## src/rtl/load_store_unit.sv

```systemverilog
// load_store_unit: multi-cycle data-memory interface between the single-cycle
// datapath and a req/ready data bus. Steers byte/half/word lanes, generates
// store strobes, sign/zero-extends loads and rejects misaligned or illegal
// accesses before they reach the bus.
//
// Optional feature: define LSU_TIMEOUT_EN to build a bus-wait counter that
// abandons an access after TIMEOUT_CYCLES wait cycles and raises ls_fault.
//
// state | meaning
// IDLE  | waiting for a load/store; illegal requests fault here with no bus access
// REQ   | bus request held with stable address/data until mem_ready (or timeout)
// DONE  | access finished; ls_rdata valid, core released on this edge
module load_store_unit #(
  parameter int unsigned TIMEOUT_CYCLES = 255
) (
  input  logic        clk,
  input  logic        reset,
  input  logic        ls_valid,
  input  logic        ls_we,
  input  logic [2:0]  ls_funct3,
  input  logic [31:0] ls_addr,
  input  logic [31:0] ls_wdata,
  output logic [31:0] ls_rdata,
  output logic        ls_stall,
  output logic        ls_fault,
  output logic        mem_req,
  output logic        mem_we,
  output logic [31:0] mem_addr,
  output logic [3:0]  mem_wstrb,
  output logic [31:0] mem_wdata,
  input  logic        mem_ready,
  input  logic [31:0] mem_rdata
);

  typedef enum logic [1:0] {IDLE, REQ, DONE} state_t;

  state_t      state;
  logic [2:0]  funct3_q;
  logic [1:0]  offset_q;
  logic        fault_q;
  logic        funct3_ok;
  logic        misaligned;
  logic        legal;
  logic [3:0]  strb_next;
  logic [31:0] wdata_next;
  logic [31:0] shifted;
  logic [31:0] load_ext;
  logic        timeout_hit;

  // Out-of-range timeout values are rejected at elaboration.
  if (TIMEOUT_CYCLES < 1 || TIMEOUT_CYCLES > 65535) begin : g_bad_timeout
    $error("load_store_unit: TIMEOUT_CYCLES must be in 1..65535");
  end

  // Legality of the incoming request: funct3 code and natural alignment.
  always_comb begin
    funct3_ok = 1'b0;
    case (ls_funct3)
      3'b000, 3'b001, 3'b010: funct3_ok = 1'b1;
      3'b100, 3'b101:         funct3_ok = !ls_we;
      default:                funct3_ok = 1'b0;
    endcase
    misaligned = ((ls_funct3[1:0] == 2'b01) && ls_addr[0]) ||
                 ((ls_funct3[1:0] == 2'b10) && (ls_addr[1:0] != 2'b00));
    legal = funct3_ok && !misaligned;
  end

  // Store lane steering: strobes shifted to the byte offset, data replicated.
  always_comb begin
    strb_next  = 4'b0000;
    wdata_next = ls_wdata;
    case (ls_funct3[1:0])
      2'b00: begin
        strb_next  = 4'b0001 << ls_addr[1:0];
        wdata_next = {4{ls_wdata[7:0]}};
      end
      2'b01: begin
        strb_next  = 4'b0011 << ls_addr[1:0];
        wdata_next = {2{ls_wdata[15:0]}};
      end
      2'b10: begin
        strb_next  = 4'b1111;
        wdata_next = ls_wdata;
      end
      default: begin
        strb_next  = 4'b0000;
        wdata_next = ls_wdata;
      end
    endcase
    if (!ls_we) strb_next = 4'b0000;
  end

  // Load extraction from the captured byte offset and size.
  always_comb begin
    shifted  = mem_rdata >> {offset_q, 3'b000};
    load_ext = 32'h0;
    case (funct3_q)
      3'b000:  load_ext = {{24{shifted[7]}}, shifted[7:0]};
      3'b001:  load_ext = {{16{shifted[15]}}, shifted[15:0]};
      3'b010:  load_ext = shifted;
      3'b100:  load_ext = {24'h0, shifted[7:0]};
      3'b101:  load_ext = {16'h0, shifted[15:0]};
      default: load_ext = 32'h0;
    endcase
  end

`ifdef LSU_TIMEOUT_EN
  localparam logic [15:0] TIMEOUT_LIMIT = 16'(TIMEOUT_CYCLES);
  logic [15:0] wait_cnt;

  // Count consecutive REQ cycles without mem_ready; cleared outside REQ.
  always_ff @(posedge clk or posedge reset) begin
    if (reset) begin
      wait_cnt <= 16'h0;
    end else if (state != REQ) begin
      wait_cnt <= 16'h0;
    end else if (!mem_ready) begin
      wait_cnt <= wait_cnt + 16'd1;
    end
  end

  // mem_ready on the limit cycle takes priority, so only a no-ready cycle times out.
  assign timeout_hit = (state == REQ) && !mem_ready && ((wait_cnt + 16'd1) == TIMEOUT_LIMIT);
`else
  assign timeout_hit = 1'b0;
`endif

  // Access sequencer with registered bus and result outputs.
  always_ff @(posedge clk or posedge reset) begin
    if (reset) begin
      state     <= IDLE;
      funct3_q  <= 3'b000;
      offset_q  <= 2'b00;
      fault_q   <= 1'b0;
      ls_rdata  <= 32'h0;
      mem_req   <= 1'b0;
      mem_we    <= 1'b0;
      mem_addr  <= 32'h0;
      mem_wstrb <= 4'b0000;
      mem_wdata <= 32'h0;
    end else begin
      case (state)
        IDLE: begin
          if (ls_valid && legal) begin
            funct3_q  <= ls_funct3;
            offset_q  <= ls_addr[1:0];
            fault_q   <= 1'b0;
            mem_we    <= ls_we;
            mem_addr  <= {ls_addr[31:2], 2'b00};
            mem_wstrb <= strb_next;
            mem_wdata <= wdata_next;
            mem_req   <= 1'b1;
            state     <= REQ;
          end
        end
        REQ: begin
          if (mem_ready) begin
            ls_rdata <= mem_we ? 32'h0 : load_ext;
            mem_req  <= 1'b0;
            state    <= DONE;
          end else if (timeout_hit) begin
            ls_rdata <= 32'h0;
            fault_q  <= 1'b1;
            mem_req  <= 1'b0;
            state    <= DONE;
          end
        end
        DONE: begin
          // Result is presented for exactly one cycle; IDLE always shows zero.
          ls_rdata <= 32'h0;
          fault_q  <= 1'b0;
          state    <= IDLE;
        end
        default: state <= IDLE;
      endcase
    end
  end

  // Stall and illegal-request fault are combinational so the core reacts in the same cycle.
  always_comb begin
    ls_stall = !reset && (((state == IDLE) && ls_valid && legal) || (state == REQ));
    ls_fault = !reset && (fault_q || ((state == IDLE) && ls_valid && !legal));
  end

endmodule

```

## config.mk

```make
export PLATFORM = asap7
export DESIGN_NAME = load_store_unit
export DESIGN_NICKNAME = d
export VERILOG_FILES = /design/src/rtl/load_store_unit.sv
export SDC_FILE = /design/constraint.sdc
export NUM_CORES = 1
export LEC_CHECK = 0
export BUFFER_PORTS_ARGS = -buffer_cell BUFx2_ASAP7_75t_R
export CAP_MARGIN = 20
export CORE_MARGIN = 0.75
export CORE_UTILIZATION = 40
export CORNER = BC
export CTS_CLUSTER_DIAMETER = 8
export DETAILED_ROUTE_END_ITERATION = 10
export HOLD_SLACK_MARGIN = 2.0
export PLACE_DENSITY = 0.72
export SETUP_SLACK_MARGIN = 50.0
export SLEW_MARGIN = 20
export SYNTH_ARGS = -nofsm -noshare
export SYNTH_HDL_FRONTEND = slang
export SYNTH_SLANG_ARGS = --single-unit
export TNS_END_PERCENT = 5
```

## constraint.sdc

```tcl
# times in ps, capacitances in fF
create_clock -name clk -period 955 [get_ports clk]
set_input_delay 143.25 -clock clk [delete_from_list [all_inputs] [get_ports clk]]
set_output_delay 143.25 -clock clk [all_outputs]
set_load 0.5 [all_outputs]
```

==> results of run 1 <==
layer usage:
metal / share of wire (%) / wire length, um / vias to the layer above / track usage, %
M1: - / - / 2456 / -
M2: 36 / 706 / 3534 / 22.2
M3: 46 / 904 / 515 / 18.4
M4: 13 / 266 / 121 / 2.87
M5: 5.1 / 100 / 0 / 3.46
M6: 0 / 0 / 0 / 0
M7: 0 / 0 / - / 0
placed cells by master (no fill, tap or decap), types with 20 or more instances in the layout:
| cell type | instances |
|---|---|
| OA21x2_ASAP7_75t_R | 63 |
| NAND2x1_ASAP7_75t_R | 28 |
| AO21x1_ASAP7_75t_R | 46 |
| AND2x2_ASAP7_75t_R | 35 |
| AOI21x1_ASAP7_75t_R | 20 |
| BUFx2_ASAP7_75t_R | 206 |
| AO221x1_ASAP7_75t_R | 24 |
| DFFASRHQNx1_ASAP7_75t_R | 107 |
| OA211x2_ASAP7_75t_R | 21 |
| INVx1_ASAP7_75t_R | 114 |
| OR3x1_ASAP7_75t_R | 52 |
| TIEHIx1_ASAP7_75t_R | 107 |
worst max-delay path by stage:
stage	start	endpoint	slack, ps
after global routing	ls_funct3[1]	ls_stall	398
after detailed placement	ls_funct3[1]	ls_stall	406
after floorplan	reset	ls_fault	388
after CTS	ls_funct3[1]	ls_stall	406
final	ls_funct3[1]	ls_stall	411
after global placement	ls_funct3[1]	ls_stall	406
metrics by stage:
stage	setup WS (ps)	area (um2)	hold slack (ps)
3_5_place_dp	406	102	38.9
4_1_cts	406	104	39.2
5_1_grt	398	104	40.6
3_3_place_gp	406	102	38.4
2_1_floorplan	388	87.8	37.1
6_report	411	104	38.9
kinds of logic (layout without fill, tap and decap cells):
logic type	count (synthesis)	count (layout)	synth area share, %
compound gates	194	194	25.6
buf+inv	163	341	10.8
flops	107	107	48.8
other cells	2	109	0.105
simple gates	137	137	14.8
report_power, final:
group          leakage [nW]  internal [mW]  total, mW  switching [mW]
clock network          1.18         0.0291     0.0906          0.0615
logic                  37.0          0.113      0.206          0.0926
registers              12.4          0.202      0.228          0.0260
total                  50.5          0.344      0.524           0.180
registers in the layout, indices dropped and copies added (netlist names):
name,flops
mem_req,1
mem_wstrb,4
funct3_q,3
mem_we,1
state,2
mem_addr,30
offset_q,2
mem_wdata,32
ls_rdata,32
Yosys cell counts:
| cell type | instances |
|---|---|
| OA21x2_ASAP7_75t_R | 63 |
| NAND3x1_ASAP7_75t_R | 1 |
| BUFx2_ASAP7_75t_R | 35 |
| INVx2_ASAP7_75t_R | 2 |
| TIELOx1_ASAP7_75t_R | 1 |
| BUFx3_ASAP7_75t_R | 5 |
| BUFx4f_ASAP7_75t_R | 2 |
| AND5x1_ASAP7_75t_R | 2 |
| AND4x1_ASAP7_75t_R | 3 |
| AND2x4_ASAP7_75t_R | 1 |
| BUFx6f_ASAP7_75t_R | 4 |
| OR3x1_ASAP7_75t_R | 52 |
| AO32x1_ASAP7_75t_R | 8 |
| DFFASRHQNx1_ASAP7_75t_R | 107 |
| AO21x1_ASAP7_75t_R | 46 |
| AOI21x1_ASAP7_75t_R | 20 |
| INVx1_ASAP7_75t_R | 115 |
| NOR2x2_ASAP7_75t_R | 1 |
| TIEHIx1_ASAP7_75t_R | 1 |
| AND2x2_ASAP7_75t_R | 35 |
| AO221x1_ASAP7_75t_R | 24 |
| NOR2x1_ASAP7_75t_R | 2 |
| NAND2x1_ASAP7_75t_R | 28 |
| AO22x1_ASAP7_75t_R | 9 |
| OA211x2_ASAP7_75t_R | 21 |
| AOI211x1_ASAP7_75t_R | 1 |
| OR2x2_ASAP7_75t_R | 9 |
| OAI21x1_ASAP7_75t_R | 2 |
| OR4x1_ASAP7_75t_R | 1 |
| AND3x1_ASAP7_75t_R | 2 |
cell type report:
class                      instances  area share, %
clock buffer                      10          0.951
clock inverter                     6          0.755
inverter                         117           4.95
multi-input combinational        331           32.2
sequential                       107           38.9
tap                              106           2.97
tie                              109           4.57
timing repair buffer             208           14.7
==> run_results.csv, run 1 <==
group,metric,value,unit
worst_setup_path,timing.critical_path.mode_cell,"BUFx2_ASAP7_75t_R",
routing,route.final.wire_length,1980,um
clock_tree,path_clk_slew,24,ps
clock_tree,tritoncts_num_sinks,107,
timing,rsz0062_at_grt,"false",
worst_setup_path,worst-r2r-setup-slack,638,ps
worst_setup_path,critPathLaunchType,"input port",
cells_and_area,fin_cells,994,
timing,setup_viol,0,
worst_setup_path,r2r_start,"state[1]$_DFFE_PP0P_",
timing,timing.final.crit_share,57.0,%
global_routing,largest_net_degree_at_the_start_of_global_routing,72,
power_and_ir_drop,p_leak,50.5,nW
cells_and_area,num_antenna_cells,0,
timing,maxClockFrequency,1840,MHz
clock_tree,clk_path_buf_depth,2,
timing,final-hold-violation-count,0,
die,core_area,206,um2
die,design.portCount,208,
place,post_dp_hpwl,1480,um
power_and_ir_drop,max_rail_drop_vdd,1200,uV
worst_setup_path,cp-end-kind,"primary output",
cells_and_area,final_net_count,987,
routing,ant_nets,0,
flow_run,total_of_max_cap_violations,0,
global_routing,grt_overflow_total,0,
cells_and_area,multi_input_comb_area,33.5,um2
timing,final.min_clock_period,544,ps
timing,final.setup_skew,3.77,ps
synthesis,synth.yosys.seq_area_share,48.8,%
worst_setup_path,worst_ep_arrival_time,401,ps
clock_tree,clock_tree_from_tritoncts,"built",
synthesis,synth.distinct_cells,30,
hold_path,hold_path.startpoint,"mem_req$_DFFE_PP0P_",
power_and_ir_drop,cellPowerDensity,5030,nW/um2
worst_setup_path,rr_worst_depth,6,
worst_setup_path,critical_path_required,812,ps
synthesis,synth.largest_area_cell,"DFFASRHQNx1_ASAP7_75t_R",
die,die_boundary_width,15.9,um
synthesis,synth_area_leaders,"DFFASRHQNx1_ASAP7_75t_R 49%, OA21x2_ASAP7_75t_R 7.7%, INVx1_ASAP7_75t_R 6.0%",
routing,detail_route.vias_per_cell,6.67,
routing,wl_per_cell,1.99,um
die,initial_utilization,40.5,%
clock_tree,cts_inserted_buffers,9,
die,fp-row-count,53,
synthesis,synth_area,83.2,um2
global_routing,grt_usage,9.52,%
synthesis,avgSynthCellArea,0.138,um2
power_and_ir_drop,fin_total_pwr,0.524,mW
timing,finalSetupTns,0,ps
die,design.die.area,253,um2
global_routing,wire_length_of_the_first_global_routing_pass,3030,um
place,dp_cells,978,
worst_setup_path,timing.critical_path.slowest_stage_cell,"OA21x2_ASAP7_75t_R",
clock_tree,cts-root-buf,"BUFx4_ASAP7_75t_R",
timing,timing_max_transition_violations_final,0,
cells_and_area,layout-area-overhead-vs-synth,25.4,%
worst_setup_path,worstPathCellList,"BUFx2 -> OA21x2 -> OR2x2 -> AOI21x1 -> BUFx2",
routing,number_of_optimization_iterations_in_the_first_detailed_route_pass,4,
global_routing,first_global_vias,5967,
routing,vias,6626,
clock_tree,htree_levels,3,
timing,worst-slew-pin-transition,190,ps
synthesis,ys_warn_count,1,
clock_tree,worstSkewPairLatency,50,ps
hold_path,hold_path.class,"reg -> reg",
worst_setup_path,timing.critical_path.max_delay_family,"compound AO/OA/AOI/OAI gates",
cells_and_area,final_layout_size_suffix_gt1_share,40.2,%
synthesis,postSynthCellCount,603,
worst_setup_path,critical_path.max_fanout,47,
timing,worst_slew_margin_rel,40.5,%
cells_and_area,register_area,40.6,um2
worst_setup_path,critical_path_cell_count,5,
hold_path,hold-path-cell-count,1,
routing,remaining_drcs,0,
place,port-buffer-count,205,
synthesis,area_share_of_the_largest_cell_type_after_synthesis,48.8,%
worst_setup_path,critical_setup_path_kind,"in -> out",
outcome,outcome,"complete, no violations",
synthesis,ys_seq_elements,107,
hold_path,sink_of_the_worst_hold_path,"mem_req$_DFFE_PP0P_",
cells_and_area,fillCellCount,1140,
cells_and_area,fin_util,50.7,%
die,floorplan.die.height,15.9,um
clock_tree,cts.repair.resized,0,
place,place.gp.congestion,0.569,
worst_setup_path,crit_buf_inv,2,
clock_tree,postCtsSetupBuffers,0,
routing,detail_route.iter0.violations,205,
worst_setup_path,r2r-end,"mem_wdata[31]$_DFFE_PP0P_",
clock_tree,cts_hold_buffers,0,
worst_setup_path,timing.critical_path.slowest_cell_delay,79,ps
Note: power is estimated with default switching activity, not from simulation.
==> run 2, diff against run 1 <==
Clock period 955 ps to 515 ps, I/O delays scaled along.
==> run_results.csv, run 2 (same netlist as run 1, synthesis figures left out) <==
group,metric,value,unit
cells_and_area,final_layout_size_suffix_gt1_share,40.3,%
timing,timing_max_transition_violations_final,0,
timing,worst-slew-pin-transition,182,ps
place,place.gp.congestion,0.563,
timing,rsz0062_at_grt,"false",
clock_tree,worstSkewPairLatency,50,ps
clock_tree,cts.repair.resized,0,
cells_and_area,biggestRegsByFlops,"ls_rdata: 32 flops, mem_wdata: 32 flops, mem_addr: 30 flops",
clock_tree,tritoncts_num_sinks,107,
die,design.portCount,208,
die,initial_utilization,40.5,%
die,fp-row-count,53,
routing,ant_nets,0,
worst_setup_path,critPathLaunch,"ls_funct3[0]",
power_and_ir_drop,power.share.sequential,42.7,%
routing,wl_per_cell,1.99,um
clock_tree,cts_inserted_buffers,9,
timing,final.min_clock_period,371,ps
worst_setup_path,critical_path.max_fanout,71,
timing,timing.final.crit_share,72.0,%
power_and_ir_drop,cellPowerDensity,9460,nW/um2
worst_setup_path,critPathLaunchType,"input port",
global_routing,grt_overflow_total,0,
cells_and_area,register_area,40.6,um2
clock_tree,clock_tree_from_tritoncts,"built",
routing,remaining_drcs,0,
power_and_ir_drop,switching_share,33.6,%
worst_setup_path,worst-r2r-setup-slack,187,ps
global_routing,grt_usage,9.64,%
outcome,outcome,"complete, no violations",
hold_path,hold_path.class,"in -> reg",
power_and_ir_drop,cell_internal_pwr,0.656,mW
timing,final.setup_skew,3.23,ps
timing,postLayoutSetupSlackWorst,144,ps
cells_and_area,multi_input_comb_area,33.5,um2
timing,finalSetupTns,0,ps
routing,vias,6606,
power_and_ir_drop,p_comb_share,38.7,%
cells_and_area,layout-area-overhead-vs-synth,25.7,%
timing,worst_slew_margin_rel,43.1,%
cells_and_area,most-common-layout-cells,"205 x BUFx2_ASAP7_75t_R, 114 x INVx1_ASAP7_75t_R, 107 x DFFASRHQNx1_ASAP7_75t_R, 107 x TIEHIx1_ASAP7_75t_R, 63 x OA21x2_ASAP7_75t_R",
global_routing,wire_length_of_the_first_global_routing_pass,3050,um
die,core_area,206,um2
clock_tree,htree_levels,3,
clock_tree,postCtsSetupBuffers,0,
clock_tree,clk_path_buf_depth,2,
worst_setup_path,rr_worst_depth,6,
clock_tree,cts_hold_buffers,0,
clock_tree,path_clk_slew,23,ps
place,placement.setup.worst_slack,94.2,ps
worst_setup_path,critical_setup_path_kind,"in -> reg",
worst_setup_path,r2r_start,"state[1]$_DFFE_PP0P_",
worst_setup_path,r2r-end,"mem_wdata[29]$_DFFE_PP0P_",
timing,maxClockFrequency,2700,MHz
power_and_ir_drop,max_rail_drop_vdd,2060,uV
cells_and_area,fillCellCount,1172,
power_and_ir_drop,p_leak,51.1,nW
die,die_boundary_width,15.9,um
die,design.die.area,253,um2
power_and_ir_drop,clock_power_share,18.6,%
worst_setup_path,critical_path_required,550,ps
routing,detail_route.iter0.violations,227,
worst_setup_path,worst_ep_arrival_time,406,ps
timing,final-hold-violation-count,0,
worst_setup_path,cp-end-kind,"flip-flop",
worst_setup_path,critPathCapture,"mem_wdata[29]$_DFFE_PP0P_",
routing,detail_route.vias_per_cell,6.63,
power_and_ir_drop,power_switching,0.332,mW
power_and_ir_drop,fin_total_pwr,0.988,mW
timing,setup_viol,0,
flow_run,total_of_max_cap_violations,0,
clock_tree,cts-root-buf,"BUFx4_ASAP7_75t_R",
global_routing,largest_net_degree_at_the_start_of_global_routing,72,
routing,route.final.wire_length,1980,um
place,post_dp_hpwl,1490,um
routing,number_of_optimization_iterations_in_the_first_detailed_route_pass,4,
die,floorplan.die.height,15.9,um
cells_and_area,final_net_count,989,
global_routing,first_global_vias,5997,
cells_and_area,num_antenna_cells,0,
cells_and_area,layout.cells.most_common,"BUFx2_ASAP7_75t_R",
place,port-buffer-count,205,
## run 2: cell types whose count changed in the layout (fill, tap and decap cells not counted), sizes merged
cell,before,now
BUF,218,221
CKINVDC,1,0
## run 2: metrics by stage
stage | util [%] | hold slack, ps | std cells | instance area (um2)
6_report | 50.8 | 32.3 | 996 | 104
4_1_cts | 50.8 | 30.8 | 996 | 104
3_5_place_dp | 49.9 | 39.1 | 980 | 103
2_1_floorplan | - | 37.1 | 710 | 87.8
5_1_grt | 50.8 | 29.0 | 996 | 104
3_3_place_gp | 49.8 | 38.6 | 979 | 102
## run 2: worst min-delay path by stage
stage | slack [ps] | startpoint | cells after the start | end
5_1_grt | 29 | mem_ready | 2 | state[0]$_DFFE_PP0P_
4_1_cts | 31 | mem_ready | 2 | state[0]$_DFFE_PP0P_
3_3_place_gp | 39 | mem_req$_DFFE_PP0P_ | 1 | mem_req$_DFFE_PP0P_
6_report | 32 | mem_ready | 2 | state[0]$_DFFE_PP0P_
3_5_place_dp | 39 | mem_req$_DFFE_PP0P_ | 1 | mem_req$_DFFE_PP0P_
2_1_floorplan | 37 | mem_req$_DFFE_PP0P_ | 1 | mem_req$_DFFE_PP0P_
## run 2: power by group through the flow
stage | sequential, mW | combinational, mW | clock [mW]
3_3_place_gp | 0.430 | 0.380 | 0
6_report | 0.422 | 0.382 | 0.184
4_1_cts | 0.422 | 0.385 | 0.186
5_1_grt | 0.427 | 0.403 | 0.195
3_5_place_dp | 0.431 | 0.383 | 0
2_1_floorplan | 0.417 | 0.269 | 0
## run 2: worst max-delay path, cell delays in order
cell and delay, ps:
BUFx2_ASAP7_75t_R 44, AO22x1_ASAP7_75t_R 28, OA21x2_ASAP7_75t_R 60, NOR2x2_ASAP7_75t_R 101
OA211x2_ASAP7_75t_R 69, AOI21x1_ASAP7_75t_R 10
## run 2: final cells by class
| class | instances | share of cell area (%) |
|---|---|---|
| flip-flops and latches | 107 | 38.8 |
| clock buffers | 11 | 1.27 |
| tie cells | 109 | 4.56 |
| well taps | 106 | 2.96 |
| repair buffers | 210 | 14.9 |
| clock inverters | 5 | 0.474 |
| inverters | 117 | 4.94 |
| multi-input cells | 331 | 32.1 |
## run 2: layer usage
layer,vias up,global-route usage (%),wire [um]
M1,2460,-,-
M2,3548,22.2,713
M6,0,0,0
M3,477,18.6,917
M7,-,0,0
M4,119,3.55,267
M5,2,3.13,83
==> run 3, diff against run 2 <==
Settings changed: ABC_AREA from default to 1, PLACE_DENSITY 0.72 to 0.73.
Clock period 515 ps to 340 ps, I/O delays scaled along.
==> run_results.csv, run 3 <==
group,metric,value,unit
place,place.gp.congestion,0.555,
clock_tree,cts_inserted_buffers,9,
routing,number_of_optimization_iterations_in_the_first_detailed_route_pass,3,
worst_setup_path,timing.critical_path.slowest_cell_delay,51,ps
synthesis,avgSynthCellArea,0.133,um2
routing,detail_route.iter0.violations,171,
die,initial_utilization,40.9,%
routing,top_layer,"M5",
timing,timing_max_transition_violations_final,0,
synthesis,yosys-top-cells-count,"127 x INVx1_ASAP7_75t_R, 107 x DFFASRHQNx1_ASAP7_75t_R, 81 x NAND2x1_ASAP7_75t_R",
timing,setup_viol,0,
cells_and_area,final_net_count,1086,
die,core_area,225,um2
synthesis,synth_flop_cell,"DFFASRHQNx1_ASAP7_75t_R",
clock_tree,cts.repair.resized,0,
timing,rsz0062_at_grt,"false",
power_and_ir_drop,fin_total_pwr,1.61,mW
synthesis,synth.largest_area_cell,"DFFASRHQNx1_ASAP7_75t_R",
power_and_ir_drop,switching_share,40.3,%
timing,timing.final.crit_share,75.2,%
worst_setup_path,cp-end-kind,"primary output",
die,floorplan.die.height,16.7,um
flow_run,total_of_max_cap_violations,0,
timing,worst_slew_margin_rel,52.8,%
cells_and_area,num_antenna_cells,0,
power_and_ir_drop,cell_internal_pwr,0.959,mW
timing,maxClockFrequency,3910,MHz
routing,wire_length_on_m2,768,um
routing,routed_wire_length_on_m3,925,um
routing,ant_nets,0,
clock_tree,worstSkewPairLatency,51,ps
timing,final.min_clock_period,256,ps
routing,wl_per_cell,1.82,um
synthesis,synth.distinct_cells,29,
clock_tree,postCtsSetupBuffers,0,
worst_setup_path,critical_setup_path_kind,"reg -> out",
power_and_ir_drop,p_leak,52.3,nW
cells_and_area,layout.cells.most_common,"BUFx2_ASAP7_75t_R",
worst_setup_path,timing.critical_path.slowest_stage_cell,"DFFASRHQNx1_ASAP7_75t_R",
clock_tree,htree_levels,3,
synthesis,async_flop_share,100,%
place,port-buffer-count,205,
cells_and_area,most-common-layout-cells,"205 x BUFx2_ASAP7_75t_R, 126 x INVx1_ASAP7_75t_R, 107 x DFFASRHQNx1_ASAP7_75t_R, 107 x TIEHIx1_ASAP7_75t_R, 81 x NAND2x1_ASAP7_75t_R",
place,dp_cells,1081,
synthesis,synthMostInstantiatedCell,"INVx1_ASAP7_75t_R",
outcome,outcome,"complete, no violations",
synthesis,postSynthCellCount,688,
cells_and_area,biggestRegsByFlops,"ls_rdata: 32 flops, mem_wdata: 32 flops, mem_addr: 30 flops",
power_and_ir_drop,clock_power_share,16.5,%
clock_tree,clk_path_buf_depth,2,
die,fp-row-count,55,
worst_setup_path,worstPathCellList,"AND3x1 -> INVx1 -> NOR2x2 -> OA21x2 -> BUFx2",
routing,route.final.wire_length,2000,um
power_and_ir_drop,p_comb_share,42.1,%
worst_setup_path,critPathLaunchType,"flip-flop",
die,die_boundary_width,16.7,um
worst_setup_path,crit_buf_inv,2,
timing,worst-slew-pin-transition,151,ps
routing,routed-wl-m4,203,um
timing,final-hold-violation-count,0,
clock_tree,cts-root-buf,"BUFx4_ASAP7_75t_R",
power_and_ir_drop,cellPowerDensity,14000,nW/um2
worst_setup_path,critical_path.max_fanout,6,
power_and_ir_drop,power_switching,0.646,mW
worst_setup_path,worst_ep_arrival_time,205,ps
die,design.die.area,277,um2
global_routing,wire_length_of_the_first_global_routing_pass,3220,um
synthesis,synth.yosys.seq_area_share,44.2,%
place,post_dp_hpwl,1580,um
clock_tree,path_clk_slew,25,ps
timing,finalSetupTns,0,ps
power_and_ir_drop,power.share.sequential,41.4,%
clock_tree,cts_hold_buffers,0,
global_routing,largest_net_degree_at_the_start_of_global_routing,57,
routing,vias,6873,
worst_setup_path,critical_path_required,289,ps
routing,remaining_drcs,0,
synthesis,synth_area_leaders,"DFFASRHQNx1_ASAP7_75t_R 44%, OAI21x1_ASAP7_75t_R 9.7%, NAND2x1_ASAP7_75t_R 7.7%",
clock_tree,clock_tree_from_tritoncts,"built",
worst_setup_path,timing.critical_path.max_delay_family,"flip-flops",
cells_and_area,fin_cells,1097,
die,design.portCount,208,
global_routing,grt_usage,8.95,%
synthesis,synth_area,91.8,um2
power_and_ir_drop,max_rail_drop_vdd,3710,uV
cells_and_area,layout-area-overhead-vs-synth,24.5,%
cells_and_area,fillCellCount,1249,
timing,final.setup_skew,3.76,ps
synthesis,ys_warn_count,1,
clock_tree,tritoncts_num_sinks,107,
global_routing,grt_overflow_total,0,
routing,detail_route.vias_per_cell,6.27,
synthesis,ys_seq_elements,107,
global_routing,first_global_vias,6590,
synthesis,area_share_of_the_largest_cell_type_after_synthesis,44.2,%
cells_and_area,final_layout_size_suffix_gt1_share,28.4,%
hold_path,hold_path.class,"in -> reg",
-- run 3: cell count changes after synthesis, sizes merged, moves of 16 or more --
| cell | previous run | this run |
|---|---|---|
| OA21 | 63 | 2 |
| OA211 | 21 | 1 |
| AO221 | 24 | 8 |
| OR3 | 52 | 0 |
| NOR2 | 3 | 78 |
| OAI21 | 2 | 76 |
| AOI21 | 20 | 57 |
| NAND2 | 28 | 94 |
-- run 3: metrics by stage --
stage	hold slack [ps]	setup slack [ps]	util, %	instance area (um2)
2_1_floorplan	36.9	86.4	-	96.5
3_3_place_gp	38.0	80.3	50.0	112
3_5_place_dp	38.3	77.3	50.0	112
4_1_cts	6.45	83.6	50.9	114
5_1_grt	4.91	76.7	50.9	114
6_report	8.59	84.4	50.9	114
-- run 3: worst min-delay path, cell delays in order --
cell	delay, ps
BUFx2_ASAP7_75t_R	11
NOR2x1_ASAP7_75t_R	7
AOI21x1_ASAP7_75t_R	5
-- run 3: area by class of cell --
type / instances / area [um2] / area share [%]
Multi-Input combinational cell: 409 / 41.9 / 36.6
Timing Repair Buffer: 215 / 15.9 / 13.9
Tap cell: 110 / 3.21 / 2.81
Clock buffer: 9 / 0.919 / 0.804
Sequential cell: 107 / 40.6 / 35.5
Clock inverter: 7 / 1.14 / 0.995
Inverter: 131 / 5.88 / 5.14
Tie cell: 109 / 4.77 / 4.17
-- run 3: power groups by stage --
stage          clock network, mW  logic [mW]  registers (mW)
4_1_cts                    0.269       0.682           0.665
5_1_grt                    0.283       0.717           0.673
3_3_place_gp                   0       0.674           0.678
3_5_place_dp                   0       0.680           0.679
2_1_floorplan                  0       0.488           0.663
6_report                   0.265       0.676           0.664
-- run 3: cells by family (layout without fill, tap and decap cells) --
kind of cell | after synthesis | after routing | synth area share [%]
AOI/OAI and AO/OA | 190 | 190 | 23.6
buffers and inverters | 170 | 362 | 10.1
DFF | 107 | 107 | 44.2
other | 2 | 109 | 0.0953
and+or+nand+nor | 219 | 219 | 22.0
-- run 3: worst paths after layout --
kind                                          startpoint                  endpoint  slack [ps]  cells after the start
worst min-delay path                         ls_addr[20]  mem_addr[20]$_DFFE_PP0P_           9                      3
worst max register to register   offset_q[0]$_DFFE_PP0P_  ls_rdata[29]$_DFFE_PP0P_          97                      7
worst max-delay path                state[0]$_DFFE_PP0P_                  ls_stall          84                      5
worst min register to register  mem_wdata[0]$_DFFE_PP0P_  mem_wdata[0]$_DFFE_PP0P_          39                      1
max in group asynchronous                          reset  mem_wdata[2]$_DFFE_PP0P_         259                      3
min in group asynchronous                          reset   ls_rdata[4]$_DFFE_PP0P_          35                      3
-- run 3: routing by layer --
| metal | vias to the layer above | GRT usage, % |
|---|---|---|
| M2 | 3695 | 20.8 |
| M1 | 2617 | - |
| M3 | 440 | 17.1 |
| M6 | 0 | 0 |
| M7 | - | 0 |
| M5 | 0 | 3.05 |
| M4 | 121 | 3.16 |
